**config.mk**
```make
export PLATFORM = asap7
export DESIGN_NAME = pic_bus_buffer_seq_flat
export DESIGN_NICKNAME = d
export VERILOG_FILES = /design/src/rtl/pic_bus_buffer_seq_pkg.sv /design/src/rtl/pic_bus_buffer_seq_if.sv /design/src/rtl/pic_bus_buffer_seq_inta_seq.sv /design/src/rtl/pic_bus_buffer_seq.sv /design/src/flat_wrapper.sv
export SDC_FILE = /design/constraint.sdc
export NUM_CORES = 1
export LEC_CHECK = 0
export BUFFER_PORTS_ARGS = -buffer_cell BUFx3_ASAP7_75t_R
export CAP_MARGIN = 20
export CORE_ASPECT_RATIO = 1.2
export CORE_MARGIN = 2
export CORE_UTILIZATION = 25
export CORNER = TC
export CTS_CLUSTER_SIZE = 25
export DETAILED_ROUTE_END_ITERATION = 16
export HOLD_SLACK_MARGIN = 5.0
export PLACE_DENSITY = 0.42
export SLEW_MARGIN = 20
export SYNTH_ARGS = -nofsm -noshare
export SYNTH_HDL_FRONTEND = slang
export SYNTH_SLANG_ARGS = --single-unit
```
**constraint.sdc**
```tcl
# times in ps, capacitances in fF
create_clock -name clk -period 370 [get_ports clk]
set_input_delay 55.5 -clock clk [delete_from_list [all_inputs] [get_ports clk]]
set_output_delay 55.5 -clock clk [all_outputs]
set_load 1 [all_outputs]
```
**src/rtl/pic_bus_buffer_seq_pkg.sv**
```systemverilog
// Shared types and constants for the 8259A data bus buffer: INTA state encoding,
// default CALL opcode and strobe edge-detect helpers.
package pic_bus_buffer_seq_pkg;

    localparam int unsigned DATA_W_DEF      = 8;
    localparam logic [7:0]  CALL_OPCODE_DEF = 8'hCD;

    typedef enum logic [2:0] {
        ST_IDLE,
        ST_P1,
        ST_G1,
        ST_P2,
        ST_G2,
        ST_P3
    } inta_state_e;

    // Active-low strobe edges from the current level and its previous-cycle copy.
    function automatic logic fell(input logic cur, input logic prev);
        return prev & ~cur;
    endfunction

    function automatic logic rose(input logic cur, input logic prev);
        return cur & ~prev;
    endfunction

endpackage

```
**src/rtl/pic_bus_buffer_seq_if.sv**
```systemverilog
// CPU-side pin bundle of the 8259A data bus buffer.
interface pic_bus_buffer_seq_if #(
    parameter int unsigned DATA_W = 8
) ();
    logic              cs_n;
    logic              rd_n;
    logic              wr_n;
    logic              a0;
    logic              inta_n;
    logic [DATA_W-1:0] d_in;
    logic [DATA_W-1:0] d_out;
    logic              d_oe;

    modport master (
        output cs_n, rd_n, wr_n, a0, inta_n, d_in,
        input  d_out, d_oe
    );

    modport slave (
        input  cs_n, rd_n, wr_n, a0, inta_n, d_in,
        output d_out, d_oe
    );
endinterface

```
**src/rtl/pic_bus_buffer_seq_inta_seq.sv**
```systemverilog
// INTA pulse sequencer: tracks 8080 (3 pulse) / 8086 (2 pulse) acknowledge cycles and
// presents the byte to load on each falling INTA edge.
module pic_inta_seq
    import pic_bus_buffer_seq_pkg::*;
#(
    parameter int unsigned DATA_W      = DATA_W_DEF,
    parameter logic [7:0]  CALL_OPCODE = CALL_OPCODE_DEF
) (
    input  logic              clk,
    input  logic              rst,
    input  logic              inta_n,
    input  logic              mode_8086,
    input  logic [DATA_W-1:0] vec_lo,
    input  logic [DATA_W-1:0] vec_hi,
    output logic              idle_c,
    output logic              load_c,
    output logic              drop_c,
    output logic              oe_c,
    output logic [DATA_W-1:0] byte_c,
    output logic              inta_first,
    output logic              inta_freeze,
    output logic              inta_done
);

    inta_state_e state;
    logic        inta_q;
    logic        mode_q;
    logic        inta_fall;
    logic        inta_rise;

    assign inta_fall = fell(inta_n, inta_q);
    assign inta_rise = rose(inta_n, inta_q);
    assign idle_c    = (state == ST_IDLE);

    // Byte to drive on a falling edge; vector inputs are sampled only here.
    always_comb begin
        load_c = 1'b0;
        drop_c = 1'b0;
        oe_c   = 1'b0;
        byte_c = '0;
        case (state)
            ST_IDLE: if (inta_fall) begin
                load_c = 1'b1;
                oe_c   = ~mode_8086;
                byte_c = mode_8086 ? '0 : DATA_W'(CALL_OPCODE);
            end
            ST_G1: if (inta_fall) begin
                load_c = 1'b1;
                oe_c   = 1'b1;
                byte_c = vec_lo;
            end
            ST_G2: if (inta_fall) begin
                load_c = 1'b1;
                oe_c   = 1'b1;
                byte_c = vec_hi;
            end
            ST_P1, ST_P2, ST_P3: drop_c = inta_rise;
            default: ;
        endcase
    end

    always_ff @(posedge clk) begin
        inta_q <= inta_n;
        if (rst) begin
            state       <= ST_IDLE;
            mode_q      <= 1'b0;
            inta_first  <= 1'b0;
            inta_freeze <= 1'b0;
            inta_done   <= 1'b0;
        end else begin
            inta_first <= 1'b0;
            inta_done  <= 1'b0;
            case (state)
                ST_IDLE: if (inta_fall) begin
                    state       <= ST_P1;
                    mode_q      <= mode_8086;
                    inta_first  <= 1'b1;
                    inta_freeze <= 1'b1;
                end
                ST_P1: if (inta_rise) state <= ST_G1;
                ST_G1: if (inta_fall) state <= ST_P2;
                ST_P2: if (inta_rise) begin
                    if (mode_q) begin
                        state       <= ST_IDLE;
                        inta_done   <= 1'b1;
                        inta_freeze <= 1'b0;
                    end else begin
                        state <= ST_G2;
                    end
                end
                ST_G2: if (inta_fall) state <= ST_P3;
                ST_P3: if (inta_rise) begin
                    state       <= ST_IDLE;
                    inta_done   <= 1'b1;
                    inta_freeze <= 1'b0;
                end
                default: state <= ST_IDLE;
            endcase
        end
    end

endmodule

```
**src/rtl/pic_bus_buffer_seq.sv**
```systemverilog
// 8259A data bus buffer: registers CPU read/write strobes, holds read data for the
// whole RD pulse, commits writes as single-cycle strobes and drives INTA vector bytes.
module pic_bus_buffer_seq
    import pic_bus_buffer_seq_pkg::*;
#(
    parameter int unsigned DATA_W      = DATA_W_DEF,
    parameter logic [7:0]  CALL_OPCODE = CALL_OPCODE_DEF
) (
    input  logic                   clk,
    input  logic                   rst,
    pic_bus_buffer_seq_if.slave    bus,
    input  logic                   mode_8086,
    input  logic [DATA_W-1:0]      rd_data,
    input  logic [DATA_W-1:0]      vec_lo,
    input  logic [DATA_W-1:0]      vec_hi,
    output logic                   rd_a0,
    output logic                   rd_stb,
    output logic                   wr_stb,
    output logic                   wr_a0,
    output logic [DATA_W-1:0]      wr_data,
    output logic                   inta_first,
    output logic                   inta_freeze,
    output logic                   inta_done
);

    logic              rd_q;
    logic              wr_q;
    logic              rd_active;
    logic              wr_sel;
    logic              cap_a0;
    logic [DATA_W-1:0] cap_data;
    logic              idle_c;
    logic              load_c;
    logic              drop_c;
    logic              oe_c;
    logic [DATA_W-1:0] byte_c;
    logic              wr_low;
    logic              wr_rise;
    logic              rd_fall;
    logic              rd_end;

    pic_inta_seq #(
        .DATA_W      (DATA_W),
        .CALL_OPCODE (CALL_OPCODE)
    ) u_inta_seq (
        .clk         (clk),
        .rst         (rst),
        .inta_n      (bus.inta_n),
        .mode_8086   (mode_8086),
        .vec_lo      (vec_lo),
        .vec_hi      (vec_hi),
        .idle_c      (idle_c),
        .load_c      (load_c),
        .drop_c      (drop_c),
        .oe_c        (oe_c),
        .byte_c      (byte_c),
        .inta_first  (inta_first),
        .inta_freeze (inta_freeze),
        .inta_done   (inta_done)
    );

    // A simultaneous write or any INTA activity pre-empts a CPU read.
    assign wr_low  = ~bus.cs_n & ~bus.wr_n;
    assign wr_rise = rose(bus.wr_n, wr_q);
    assign rd_fall = ~bus.cs_n & fell(bus.rd_n, rd_q) & bus.wr_n & idle_c & ~load_c;
    assign rd_end  = bus.rd_n | wr_low | ~idle_c | load_c;

    always_ff @(posedge clk) begin
        rd_q <= bus.rd_n;
        wr_q <= bus.wr_n;
        if (rst) begin
            rd_active <= 1'b0;
            wr_sel    <= 1'b0;
            cap_a0    <= 1'b0;
            cap_data  <= '0;
            rd_a0     <= 1'b0;
            rd_stb    <= 1'b0;
            wr_stb    <= 1'b0;
            wr_a0     <= 1'b0;
            wr_data   <= '0;
            bus.d_out <= '0;
            bus.d_oe  <= 1'b0;
        end else begin
            rd_stb <= rd_fall;
            wr_stb <= 1'b0;
            if (rd_fall) rd_a0 <= bus.a0;

            if (wr_low) begin
                cap_data <= bus.d_in;
                cap_a0   <= bus.a0;
                if (wr_q) wr_sel <= 1'b1;
            end
            if (wr_rise && wr_sel) begin
                wr_stb  <= 1'b1;
                wr_data <= cap_data;
                wr_a0   <= cap_a0;
                wr_sel  <= 1'b0;
            end

            if (rd_fall)     rd_active <= 1'b1;
            else if (rd_end) rd_active <= 1'b0;

            // INTA bytes override read data; read data is captured once, then held.
            if (load_c) begin
                bus.d_out <= byte_c;
                bus.d_oe  <= oe_c;
            end else if (drop_c) begin
                bus.d_oe <= 1'b0;
            end else if (idle_c && rd_active) begin
                if (rd_end) begin
                    bus.d_oe <= 1'b0;
                end else if (rd_stb) begin
                    bus.d_out <= rd_data;
                    bus.d_oe  <= 1'b1;
                end
            end
        end
    end

endmodule

```
**src/flat_wrapper.sv**
```systemverilog
// flat-port wrapper written by rule: the top's interface ports become plain ports
module pic_bus_buffer_seq_flat import pic_bus_buffer_seq_pkg::*;
#(
    parameter int unsigned DATA_W      = DATA_W_DEF,
    parameter logic [7:0]  CALL_OPCODE = CALL_OPCODE_DEF
)
  (clk, rst, mode_8086, rd_data, vec_lo, vec_hi, rd_a0, rd_stb, wr_stb, wr_a0, wr_data, inta_first, inta_freeze, inta_done, bus_cs_n, bus_rd_n, bus_wr_n, bus_a0, bus_inta_n, bus_d_in, bus_d_out, bus_d_oe);
  pic_bus_buffer_seq_if #(.DATA_W(DATA_W)) bus_i ();
  input  logic clk;
  input  logic rst;
  input  logic mode_8086;
  input  logic [DATA_W-1:0] rd_data;
  input  logic [DATA_W-1:0] vec_lo;
  input  logic [DATA_W-1:0] vec_hi;
  output logic rd_a0;
  output logic rd_stb;
  output logic wr_stb;
  output logic wr_a0;
  output logic [DATA_W-1:0] wr_data;
  output logic inta_first;
  output logic inta_freeze;
  output logic inta_done;
  input wire logic [$bits(bus_i.cs_n)-1:0] bus_cs_n;
  input wire logic [$bits(bus_i.rd_n)-1:0] bus_rd_n;
  input wire logic [$bits(bus_i.wr_n)-1:0] bus_wr_n;
  input wire logic [$bits(bus_i.a0)-1:0] bus_a0;
  input wire logic [$bits(bus_i.inta_n)-1:0] bus_inta_n;
  input wire logic [$bits(bus_i.d_in)-1:0] bus_d_in;
  output wire logic [$bits(bus_i.d_out)-1:0] bus_d_out;
  output wire logic [$bits(bus_i.d_oe)-1:0] bus_d_oe;
  assign bus_i.cs_n = bus_cs_n;
  assign bus_i.rd_n = bus_rd_n;
  assign bus_i.wr_n = bus_wr_n;
  assign bus_i.a0 = bus_a0;
  assign bus_i.inta_n = bus_inta_n;
  assign bus_i.d_in = bus_d_in;
  assign bus_d_out = bus_i.d_out;
  assign bus_d_oe = bus_i.d_oe;
  pic_bus_buffer_seq #(.DATA_W(DATA_W), .CALL_OPCODE(CALL_OPCODE)) u_core (.clk(clk), .rst(rst), .bus(bus_i), .mode_8086(mode_8086), .rd_data(rd_data), .vec_lo(vec_lo), .vec_hi(vec_hi), .rd_a0(rd_a0), .rd_stb(rd_stb), .wr_stb(wr_stb), .wr_a0(wr_a0), .wr_data(wr_data), .inta_first(inta_first), .inta_freeze(inta_freeze), .inta_done(inta_done));
endmodule
```
==> impl_metrics.env, run 1 <==
export IMPL_run_status="finished, final reports clean"
export IMPL_timing_hold_violations_final=0
export IMPL_startpoint_type="flop"
export IMPL_grt_use_total_pct=3.940
export IMPL_setup_tns_ps=0
export IMPL_holdPathStages=2
export IMPL_final_setup_viol_count=0
export IMPL_num_antenna_cells=0
export IMPL_detail_route_wirelength_um=664
export IMPL_post_route_period_util_pct=72.12
export IMPL_m4_wirelength_um=36
export IMPL_detailedPlacementHpwl_um=533.8
export IMPL_clock_fmax_mhz=3748
export IMPL_num_fill_cells=531
export IMPL_hold_path_class="in -> reg"
export IMPL_quantity_of_i_o_buffers_inserted_on_ports=63
export IMPL_max_slew_margin_pct=72.51
export IMPL_timing_critical_path_required_ps=415
export IMPL_area_delta_synth_final_pct=32.64
export IMPL_floorplan_initialDensity_pct=25.76
export IMPL_drt_drc_violations_left=0
export IMPL_final_instance_area_um2=35.55
export IMPL_clock_latency_ps=58
export IMPL_yosys_area_top_type_share_pct=45.70
export IMPL_power_density_nw_per_um2=8332
export IMPL_finish_net_count=305
export IMPL_globalRouteOverflowTotal=0
export IMPL_cts_buffers=5
export IMPL_vias_per_cell=5.552
export IMPL_cts_tree="done"
export IMPL_routed_wl_m3_um=314
export IMPL_leakage_nw=32.65
export IMPL_clock_root_buffer="BUFx4_ASAP7_75t_R"
export IMPL_cts_max_path_buffers=2
export IMPL_synthTopCellsByArea="DFFHQNx1_ASAP7_75t_R, OA211x2_ASAP7_75t_R, INVx1_ASAP7_75t_R"
export IMPL_yosys_warnings=1
export IMPL_dpl_cell_area_um2=34.06
export IMPL_placeableCoreArea_um2=104.0
export IMPL_synth_distinct_cells=30
export IMPL_first_global_vias=1952
export IMPL_detailedRoute_firstPassIterationCount=3
export IMPL_postCtsSetupBuffers=0
export IMPL_design_die_area_um2=206.4
export IMPL_syn_num_nets=240
export IMPL_critPathKind="reg -> reg"
export IMPL_ys_ff_latch=42
export IMPL_detail_route_wirelength_m2_um=242
export IMPL_vdd_ir_drop_worst_mv=1.867
export IMPL_core_rowCount=41
export IMPL_total_power_uw=296.2
export IMPL_crit_arrival_ps=312
export IMPL_pin_slew_with_the_least_headroom_to_its_limit_ps=87.97
export IMPL_cts_num_sinks=42
export IMPL_ant_nets=0
export IMPL_die_height_um=15.34
export IMPL_routedWlPerCell_um=1.908
export IMPL_most_area_hungry_cell_type_in_the_yosys_netlist="DFFHQNx1_ASAP7_75t_R"
export IMPL_maxCapViolations=0
export IMPL_globalplace_congestion=0.5150
export IMPL_post_route_cells_drive_above_1_share_pct=45.49
export IMPL_syn_cell_area_um2=26.80
export IMPL_postSynthCellCount=200
export IMPL_die_w_um=13.45
export IMPL_sequential_cell_area_fraction_in_the_yosys_report_pct=45.70
export IMPL_synthesis_area_per_instance_um2=0.1340
export IMPL_final_util_pct=34.17
export IMPL_first_iter_violations=68
export IMPL_timing_critical_path_to_type="flop"
export IMPL_ff2ff_path_depth=4
export IMPL_route_vias_total=1932
export IMPL_timing_max_transition_violations_final=0
export IMPL_crit_path_max_fanout=12
export IMPL_grt_first_pass_wirelength_mm=1.011
export IMPL_pin_count=64
export IMPL_worst_clock_skew_ps=4.109
export IMPL_grt_start_max_net_pins=22
export IMPL_min_period_ps=266.8
export IMPL_rsz0062_at_grt="no"
export IMPL_cts_htree_levels=2
export IMPL_path_clk_slew_ps=26
-- area by class of cell --
class / instances / area (um^2) / area share (%)
Clock buffer: 8 / 1.268 / 3.569
Timing Repair Buffer: 67 / 5.817 / 16.37
Multi-Input combinational cell: 112 / 12.20 / 34.33
Tap cell: 82 / 2.391 / 6.727
Inverter: 37 / 1.618 / 4.553
Sequential cell: 42 / 12.25 / 34.45
-- through the flow --
| step | setup slack, ps | cells | hold slack (ps) |
|---|---|---|---|
| after global placement | 89.09 | 337 | 52.39 |
| after global routing | 91.90 | 348 | 13.51 |
| after floorplan | 127.6 | 200 | 44.89 |
| final | 103.2 | 348 | 15.64 |
| after CTS | 102.2 | 348 | 14.52 |
| after detailed placement | 86.46 | 337 | 52.82 |
-- critical path: stages, from the launching register on --
cell                  delay (ps)
DFFHQNx1_ASAP7_75t_R          85
OA211x2_ASAP7_75t_R           67
AOI21x1_ASAP7_75t_R           39
AND2x4_ASAP7_75t_R            32
AO221x2_ASAP7_75t_R           31
-- logic make-up (layout without fill, tap and decap cells) --
group                     Yosys count  after routing  share of synthesized area (%)
DFF                                42             42                          45.70
and+or+nand+nor                    56             56                          19.31
xor gates and xnor gates            1              1                         0.5985
AOI/OAI and AO/OA                  55             55                          25.63
buffers and inverters              46            112                          8.760
-- path summary, 6_finish.rpt --
check / start / end / slack [ps]
worst max-delay path: u_core.u_inta_seq.state[0] / u_core.bus.d_out[7] / 103
worst max register to register: u_core.u_inta_seq.state[0] / u_core.bus.d_out[7] / 103
worst min-delay path: bus_rd_n / u_core.rd_q / 16
worst min register to register: u_core.cap_data[7] / u_core.wr_data[7] / 52
-- cells in the mapped netlist, drive strengths merged --
| cell | number |
|---|---|
| OR2 | 3 |
| NAND2 | 16 |
| DFFHQN | 42 |
| NOR2 | 8 |
| AND4 | 3 |
| AND2 | 9 |
| AO32 | 5 |
| XNOR2 | 1 |
| AOI221 | 1 |
| OAI22 | 9 |
| OA211 | 15 |
| OR3 | 5 |
| AO21 | 4 |
| AOI21 | 2 |
| OA22 | 1 |
| AO22 | 3 |
| AND3 | 11 |
| OR4 | 1 |
| BUF | 9 |
| AOI211 | 1 |
| OA21 | 9 |
| AO221 | 5 |
| INV | 37 |
-- report_power, final --
part,leakage (nW),switching [mW],internal [mW]
registers,9.34,0.00450,0.140
logic,21.6,0.0161,0.0226
clock network,1.76,0.0458,0.0675
-- layer usage --
layer	up-vias	part of all wire, %	global-route usage, %
M3	88	47	7.964
M4	53	5.4	1.478
M1	813	-	-
M5	0	10	2.578
M7	-	0	0
M6	0	0	0
M2	978	36	7.302
-- placed cells by master, fill, tap and decap left out, types with 2 or more instances in the layout --
cell type and count:
BUFx4_ASAP7_75t_R 5, AND3x1_ASAP7_75t_R 10, AO21x1_ASAP7_75t_R 4, AND2x2_ASAP7_75t_R 8
BUFx3_ASAP7_75t_R 64, AO32x1_ASAP7_75t_R 5, OA21x2_ASAP7_75t_R 9, INVx1_ASAP7_75t_R 37
BUFx2_ASAP7_75t_R 3, AO22x1_ASAP7_75t_R 3, AND4x1_ASAP7_75t_R 3, DFFHQNx1_ASAP7_75t_R 42
OAI22x1_ASAP7_75t_R 9, AO221x2_ASAP7_75t_R 5, NAND2x1_ASAP7_75t_R 15, OR3x1_ASAP7_75t_R 5
NOR2x1_ASAP7_75t_R 7, OA211x2_ASAP7_75t_R 15, AOI21x1_ASAP7_75t_R 2, OR2x2_ASAP7_75t_R 2
-- sequential cells by signal, summed over array words and instances, names as in the netlist, 3 cells and up --
signal	count
u_core.cap_data	8
u_core.u_inta_seq.state	3
u_core.wr_data	8
u_core.bus.d_out	8
-- what timing repair did --
item                                    in CTS  in global routing
resized for setup                            0                  0
endpoints found under the setup margin       0                  0
endpoints found under the hold margin        3                  0
hold buffers                                 3                  0
No activity file was read; power rests on OpenSTA's default activity.
==> run 2, diff against run 1 <==
Settings changed: ABC_AREA from default to 1, PLACE_DENSITY 0.42 to 0.41.
Clock period 370 ps to 270 ps, I/O delays scaled along.
==> impl_metrics.env, run 2 <==
export IMPL_pin_count=64
export IMPL_rsz0062_at_grt="no"
export IMPL_syn_cell_area_um2=32.62
export IMPL_crit_path_max_fanout=13
export IMPL_postCtsResizedCells=0
export IMPL_ant_nets=0
export IMPL_run_status="finished, final reports clean"
export IMPL_worst_clock_skew_ps=3.965
export IMPL_yosys_cell_count_top_type="INVx1_ASAP7_75t_R"
export IMPL_placeableCoreArea_um2=126.0
export IMPL_num_antenna_cells=0
export IMPL_postSynthCellCount=258
export IMPL_cts_max_path_buffers=2
export IMPL_detailedPlacementHpwl_um=622.3
export IMPL_m4_wirelength_um=67
export IMPL_yosys_area_top_type_share_pct=37.55
export IMPL_max_slew_margin_pct=69.24
export IMPL_synthesis_area_per_instance_um2=0.1264
export IMPL_vias_per_cell=5.172
export IMPL_core_rowCount=45
export IMPL_synthTopCellsByArea="DFFHQNx1_ASAP7_75t_R, OA21x2_ASAP7_75t_R, INVx1_ASAP7_75t_R"
export IMPL_floorplan_initialDensity_pct=25.89
export IMPL_grt_use_total_pct=4.012
export IMPL_crit_slowest_cell="DFFHQNx1_ASAP7_75t_R"
export IMPL_startpoint_type="flop"
export IMPL_internal_power_uw=288.2
export IMPL_leakage_nw=38.86
export IMPL_vdd_ir_drop_worst_mv=3.825
export IMPL_critPathKind="reg -> reg"
export IMPL_cts_tree="done"
export IMPL_critPathBufInv=2
export IMPL_clock_latency_ps=58
export IMPL_mostFrequentLayoutCells="BUFx3_ASAP7_75t_R, INVx1_ASAP7_75t_R, DFFHQNx1_ASAP7_75t_R"
export IMPL_post_route_period_util_pct=93.43
export IMPL_yosys_warnings=1
export IMPL_switching_power_of_the_nets_uw=114.8
export IMPL_ys_ff_latch=42
export IMPL_detail_route_wirelength_um=751
export IMPL_most_area_hungry_cell_type_in_the_yosys_netlist="DFFHQNx1_ASAP7_75t_R"
export IMPL_total_power_uw=403.0
export IMPL_cts_num_sinks=42
export IMPL_clock_power_share_pct=29.9
export IMPL_critical_path_most_common_cell="OAI21x1_ASAP7_75t_R"
export IMPL_syn_num_nets=298
export IMPL_design_die_area_um2=238.2
export IMPL_timing_max_transition_violations_final=0
export IMPL_maxCapViolations=0
export IMPL_clock_fmax_mhz=3964
export IMPL_sequential_cell_area_fraction_in_the_yosys_report_pct=37.55
export IMPL_post_route_worst_setup_slack_ps=17.73
export IMPL_power_frac_comb_pct=21.3
export IMPL_routed_wl_m3_um=330
export IMPL_hold_fix_buffers_cts=16
export IMPL_cts_buffers=5
export IMPL_timing_critical_path_to_type="flop"
export IMPL_power_switching_share_pct=28.47
export IMPL_critPathTopFamily="flip-flops"
export IMPL_detail_route_wirelength_m2_um=319
export IMPL_clock_root_buffer="BUFx4_ASAP7_75t_R"
export IMPL_seqPwrFrac_pct=48.8
export IMPL_dp_worst_setup_slack_ps=16.10
export IMPL_die_height_um=16.51
export IMPL_detailedRoute_firstPassIterationCount=2
export IMPL_synth_top_flop_cell="DFFHQNx1_ASAP7_75t_R"
export IMPL_die_w_um=14.43
export IMPL_setup_tns_ps=0
export IMPL_route_vias_total=2260
export IMPL_post_synth_arst_share_pct=0
export IMPL_crit_chain="NOR2x2 -> NOR3x2 -> INVx5 -> OAI21x1 -> BUFx6f -> OAI21x1 -> AOI21x1"
export IMPL_layout_top_registers="u_core.bus.d_out: 8 flops, u_core.cap_data: 8 flops, u_core.wr_data: 8 flops"
export IMPL_timing_critical_path_required_ps=315
export IMPL_first_global_vias=2260
export IMPL_fin_hold_ws_ps=16.19
export IMPL_crit_arrival_ps=298
export IMPL_quantity_of_i_o_buffers_inserted_on_ports=63
export IMPL_top_post_synthesis_cells_by_count="INVx1_ASAP7_75t_R, DFFHQNx1_ASAP7_75t_R, OA21x2_ASAP7_75t_R, NAND2x1_ASAP7_75t_R, OAI21x1_ASAP7_75t_R"
export IMPL_cts_htree_levels=2
export IMPL_timing_hold_violations_final=0
export IMPL_synth_distinct_cells=26
export IMPL_cpPeakStageDelay_ps=85
export IMPL_grt_start_max_net_pins=15
export IMPL_hold_path_class="in -> reg"
export IMPL_routedWlPerCell_um=1.719
export IMPL_power_density_nw_per_um2=9383
export IMPL_rrSetupSlack_ps=18
export IMPL_pin_slew_with_the_least_headroom_to_its_limit_ps=98.42
export IMPL_grt_first_pass_wirelength_mm=1.208
export IMPL_first_iter_violations=15
export IMPL_postCtsSetupBuffers=0
export IMPL_final_common_cell="BUFx3_ASAP7_75t_R"
export IMPL_globalplace_congestion=0.5218
export IMPL_finish_net_count=386
export IMPL_drt_drc_violations_left=0
export IMPL_area_delta_synth_final_pct=31.70
export IMPL_path_clk_slew_ps=27
export IMPL_globalRouteOverflowTotal=0
export IMPL_min_period_ps=252.3
export IMPL_final_setup_viol_count=0
export IMPL_post_route_cells_drive_above_1_share_pct=42.65
[run 2: power by group through the flow]
stage	combinational, mW	sequential (mW)	clock, mW
6_report	0.0858	0.197	0.120
5_1_grt	0.0914	0.197	0.130
4_1_cts	0.0876	0.197	0.125
3_5_place_dp	0.0833	0.205	0
3_3_place_gp	0.0833	0.205	0
2_1_floorplan	0.0576	0.203	0
[run 2: cells by family (layout without fill, tap and decap cells)]
family	after synthesis	after routing	synth area share, %
AOI/OAI and AO/OA	74	74	25.70
buffers and inverters	67	156	11.31
DFF	42	42	37.55
and+or+nand+nor	75	75	25.44
[run 2: final timing paths]
path         depth (start not counted)             endpoint                       start
max                                  7  u_core.bus.d_out[4]  u_core.u_inta_seq.state[1]
min                                  4  u_core.bus.d_out[2]                  rd_data[2]
max reg2reg                          7  u_core.bus.d_out[4]  u_core.u_inta_seq.state[1]
min reg2reg                          2    u_core.wr_data[0]          u_core.cap_data[0]
[run 2: layout make-up]
cell class                 count  area [um^2]
clock buffer                   6       0.7144
fill                         661        83.02
timing repair buffer          92        7.932
multi-input combinational    149        16.68
inverter                      56        2.566
clock inverter                 2       0.1895
tap                           90        2.624
sequential                    42        12.25
[run 2: per-stage QoR]
| step | utilization (%) | cells | instance area (um^2) |
|---|---|---|---|
| 2_1_floorplan | - | 258 | 32.62 |
| 3_3_place_gp | 32.45 | 413 | 40.88 |
| 3_5_place_dp | 32.45 | 413 | 40.88 |
| 4_1_cts | 34.10 | 437 | 42.95 |
| 5_1_grt | 34.10 | 437 | 42.95 |
| 6_report | 34.10 | 437 | 42.95 |
[run 2: routing by layer]
layer  up-vias  GRT usage [%]  share of wire (%)
M7           -              0                  0
M6           0              0                  0
M5           0          1.566                4.4
M4          28          2.192                8.9
M3         104          7.380                 44
M2        1139          8.524                 42
M1         989              -                  -
[run 2: tightest hold or removal path, delay by kind of cell]
kind / cells / cell delay, ps
AND/OR/NAND/NOR: 1 / 22
AO/OA/AOI/OAI: 2 / 15
buffers and inverters: 1 / 13
==> run 3, diff against run 2 <==
Settings changed: SETUP_SLACK_MARGIN from default to 40.0.
==> impl_metrics.env, run 3 (synthesis gave the netlist of run 2 again) <==
export IMPL_clock_power_share_pct=29.0
export IMPL_vdd_ir_drop_worst_mv=4.467
export IMPL_design_die_area_um2=238.2
export IMPL_num_antenna_cells=0
export IMPL_quantity_of_i_o_buffers_inserted_on_ports=63
export IMPL_drt_drc_violations_left=0
export IMPL_setup_tns_ps=0
export IMPL_route_vias_total=2349
export IMPL_leakage_nw=44.30
export IMPL_power_frac_comb_pct=23.9
export IMPL_detailedRoute_firstPassIterationCount=4
export IMPL_power_switching_share_pct=28.14
export IMPL_die_w_um=14.43
export IMPL_maxCapViolations=0
export IMPL_clock_root_buffer="BUFx4_ASAP7_75t_R"
export IMPL_floorplan_initialDensity_pct=25.89
export IMPL_switching_power_of_the_nets_uw=117.2
export IMPL_die_height_um=16.51
export IMPL_ant_nets=0
export IMPL_rsz0062_at_grt="yes"
export IMPL_cts_num_sinks=42
export IMPL_grt_first_pass_wirelength_mm=1.240
export IMPL_layout_top_registers="u_core.bus.d_out: 8 flops, u_core.cap_data: 8 flops, u_core.wr_data: 8 flops"
export IMPL_placeableCoreArea_um2=126.0
export IMPL_total_power_uw=416.6
export IMPL_final_util_pct=36.26
export IMPL_worst_clock_skew_ps=4.234
export IMPL_final_common_cell="BUFx3_ASAP7_75t_R"
export IMPL_timing_critical_path_required_ps=317
export IMPL_hold_path_class="in -> reg"
export IMPL_cts_tree="done"
export IMPL_cts_htree_levels=2
export IMPL_routedWlPerCell_um=1.793
export IMPL_crit_slowest_cell="DFFHQNx2_ASAP7_75t_R"
export IMPL_vias_per_cell=5.174
export IMPL_globalRouteOverflowTotal=0
export IMPL_power_density_nw_per_um2=9120
export IMPL_min_period_ps=229.1
export IMPL_final_setup_viol_count=0
export IMPL_clock_fmax_mhz=4365
export IMPL_finish_net_count=403
export IMPL_path_clk_slew_ps=28
export IMPL_timing_max_transition_violations_final=0
export IMPL_pin_slew_with_the_least_headroom_to_its_limit_ps=76.26
export IMPL_cts_max_path_buffers=2
export IMPL_timing_critical_path_to_type="flop"
export IMPL_first_global_vias=2332
export IMPL_cpPeakStageDelay_ps=71
export IMPL_post_route_period_util_pct=84.84
export IMPL_core_rowCount=45
export IMPL_grt_start_max_net_pins=24
export IMPL_mostFrequentLayoutCells="BUFx3_ASAP7_75t_R, INVx1_ASAP7_75t_R, DFFHQNx1_ASAP7_75t_R"
export IMPL_max_slew_margin_pct=76.17
export IMPL_globalplace_congestion=0.5204
export IMPL_seqPwrFrac_pct=47.1
export IMPL_internal_power_uw=299.3
export IMPL_detail_route_wirelength_um=814
export IMPL_detailedPlacementHpwl_um=619.8
export IMPL_pin_count=64
export IMPL_run_status="finished, final reports clean"
export IMPL_crit_path_max_fanout=7
export IMPL_timing_hold_violations_final=0
export IMPL_post_route_cells_drive_above_1_share_pct=48.08
export IMPL_first_iter_violations=23
export IMPL_cts_buffers=5
export IMPL_startpoint_type="flop"
export IMPL_critPathKind="reg -> reg"
export IMPL_crit_arrival_ps=276
export IMPL_grt_use_total_pct=4.170
export IMPL_crit_chain="BUFx6f -> NOR2x2 -> NOR3x2 -> BUFx6f -> AOI21x1 -> NAND2x1 -> AOI21x1"
export IMPL_area_delta_synth_final_pct=40.06
export IMPL_clock_latency_ps=58
-- run 3: stage by stage --
step / std cells / area [um^2] / hold slack, ps / worst slack [ps]
3_3_place_gp: 411 / 40.77 / 48.36 / 17.16
2_1_floorplan: 258 / 32.64 / 29.89 / 40.07
6_report: 454 / 45.68 / 14.84 / 40.92
4_1_cts: 442 / 43.86 / 14.67 / 39.91
3_5_place_dp: 411 / 40.77 / 48.35 / 13.37
5_1_grt: 454 / 45.68 / 13.65 / 32.71
-- run 3: repair_timing --
action | CTS | global route
hold endpoints to repair | 17 | 0
setup buffers | 6 | 10
cloned | 1 | 2
pin swaps | 3 | 25
hold buffers | 16 | 0
setup endpoints to repair | 12 | 12
resized for setup | 11 | 10
-- run 3: final timing paths --
kind                            cells after the start                   to  slack, ps                       start
worst max-delay path                                7  u_core.bus.d_out[1]         41  u_core.u_inta_seq.state[1]
worst min-delay path                                3  u_core.bus.d_out[5]         15                         rst
worst max register to register                      7  u_core.bus.d_out[1]         41  u_core.u_inta_seq.state[1]
worst min register to register                      2         u_core.wr_a0         61               u_core.cap_a0
-- run 3: routing by layer --
| metal | share of wire, % | track usage [%] | wire, um | up-vias |
|---|---|---|---|---|
| M7 | 0 | 0 | 0 | - |
| M6 | 0 | 0 | 0 | 0 |
| M5 | 4.1 | 1.634 | 33 | 0 |
| M4 | 9.6 | 2.404 | 78 | 28 |
| M3 | 47 | 8.104 | 382 | 98 |
| M2 | 39 | 8.248 | 320 | 1202 |
| M1 | - | - | - | 1021 |
-- run 3: power by group through the flow --
stage               logic (mW)  clock network (mW)  registers, mW
floorplan               0.0578                   0          0.203
global placement        0.0833                   0          0.205
detailed placement      0.0831                   0          0.205
CTS                     0.0934               0.124          0.197
global route             0.105               0.129          0.197
finish                  0.0994               0.121          0.196
-- run 3: critical path: cells and delay by family, from the launching register on --
kind            cells  cell delay [ps]
buf+inv             2               55
flops               1               71
compound gates      2               37
simple gates        3               52
-- run 3: area by class of cell --
cell class	instances	area, um^2
fillers	651	80.29
flip-flops and latches	42	12.29
inverters	56	2.654
clock inverters	1	0.1021
well taps	90	2.624
multi-input cells	149	17.06
repair buffers	109	10.16
clock buffers	7	0.7873
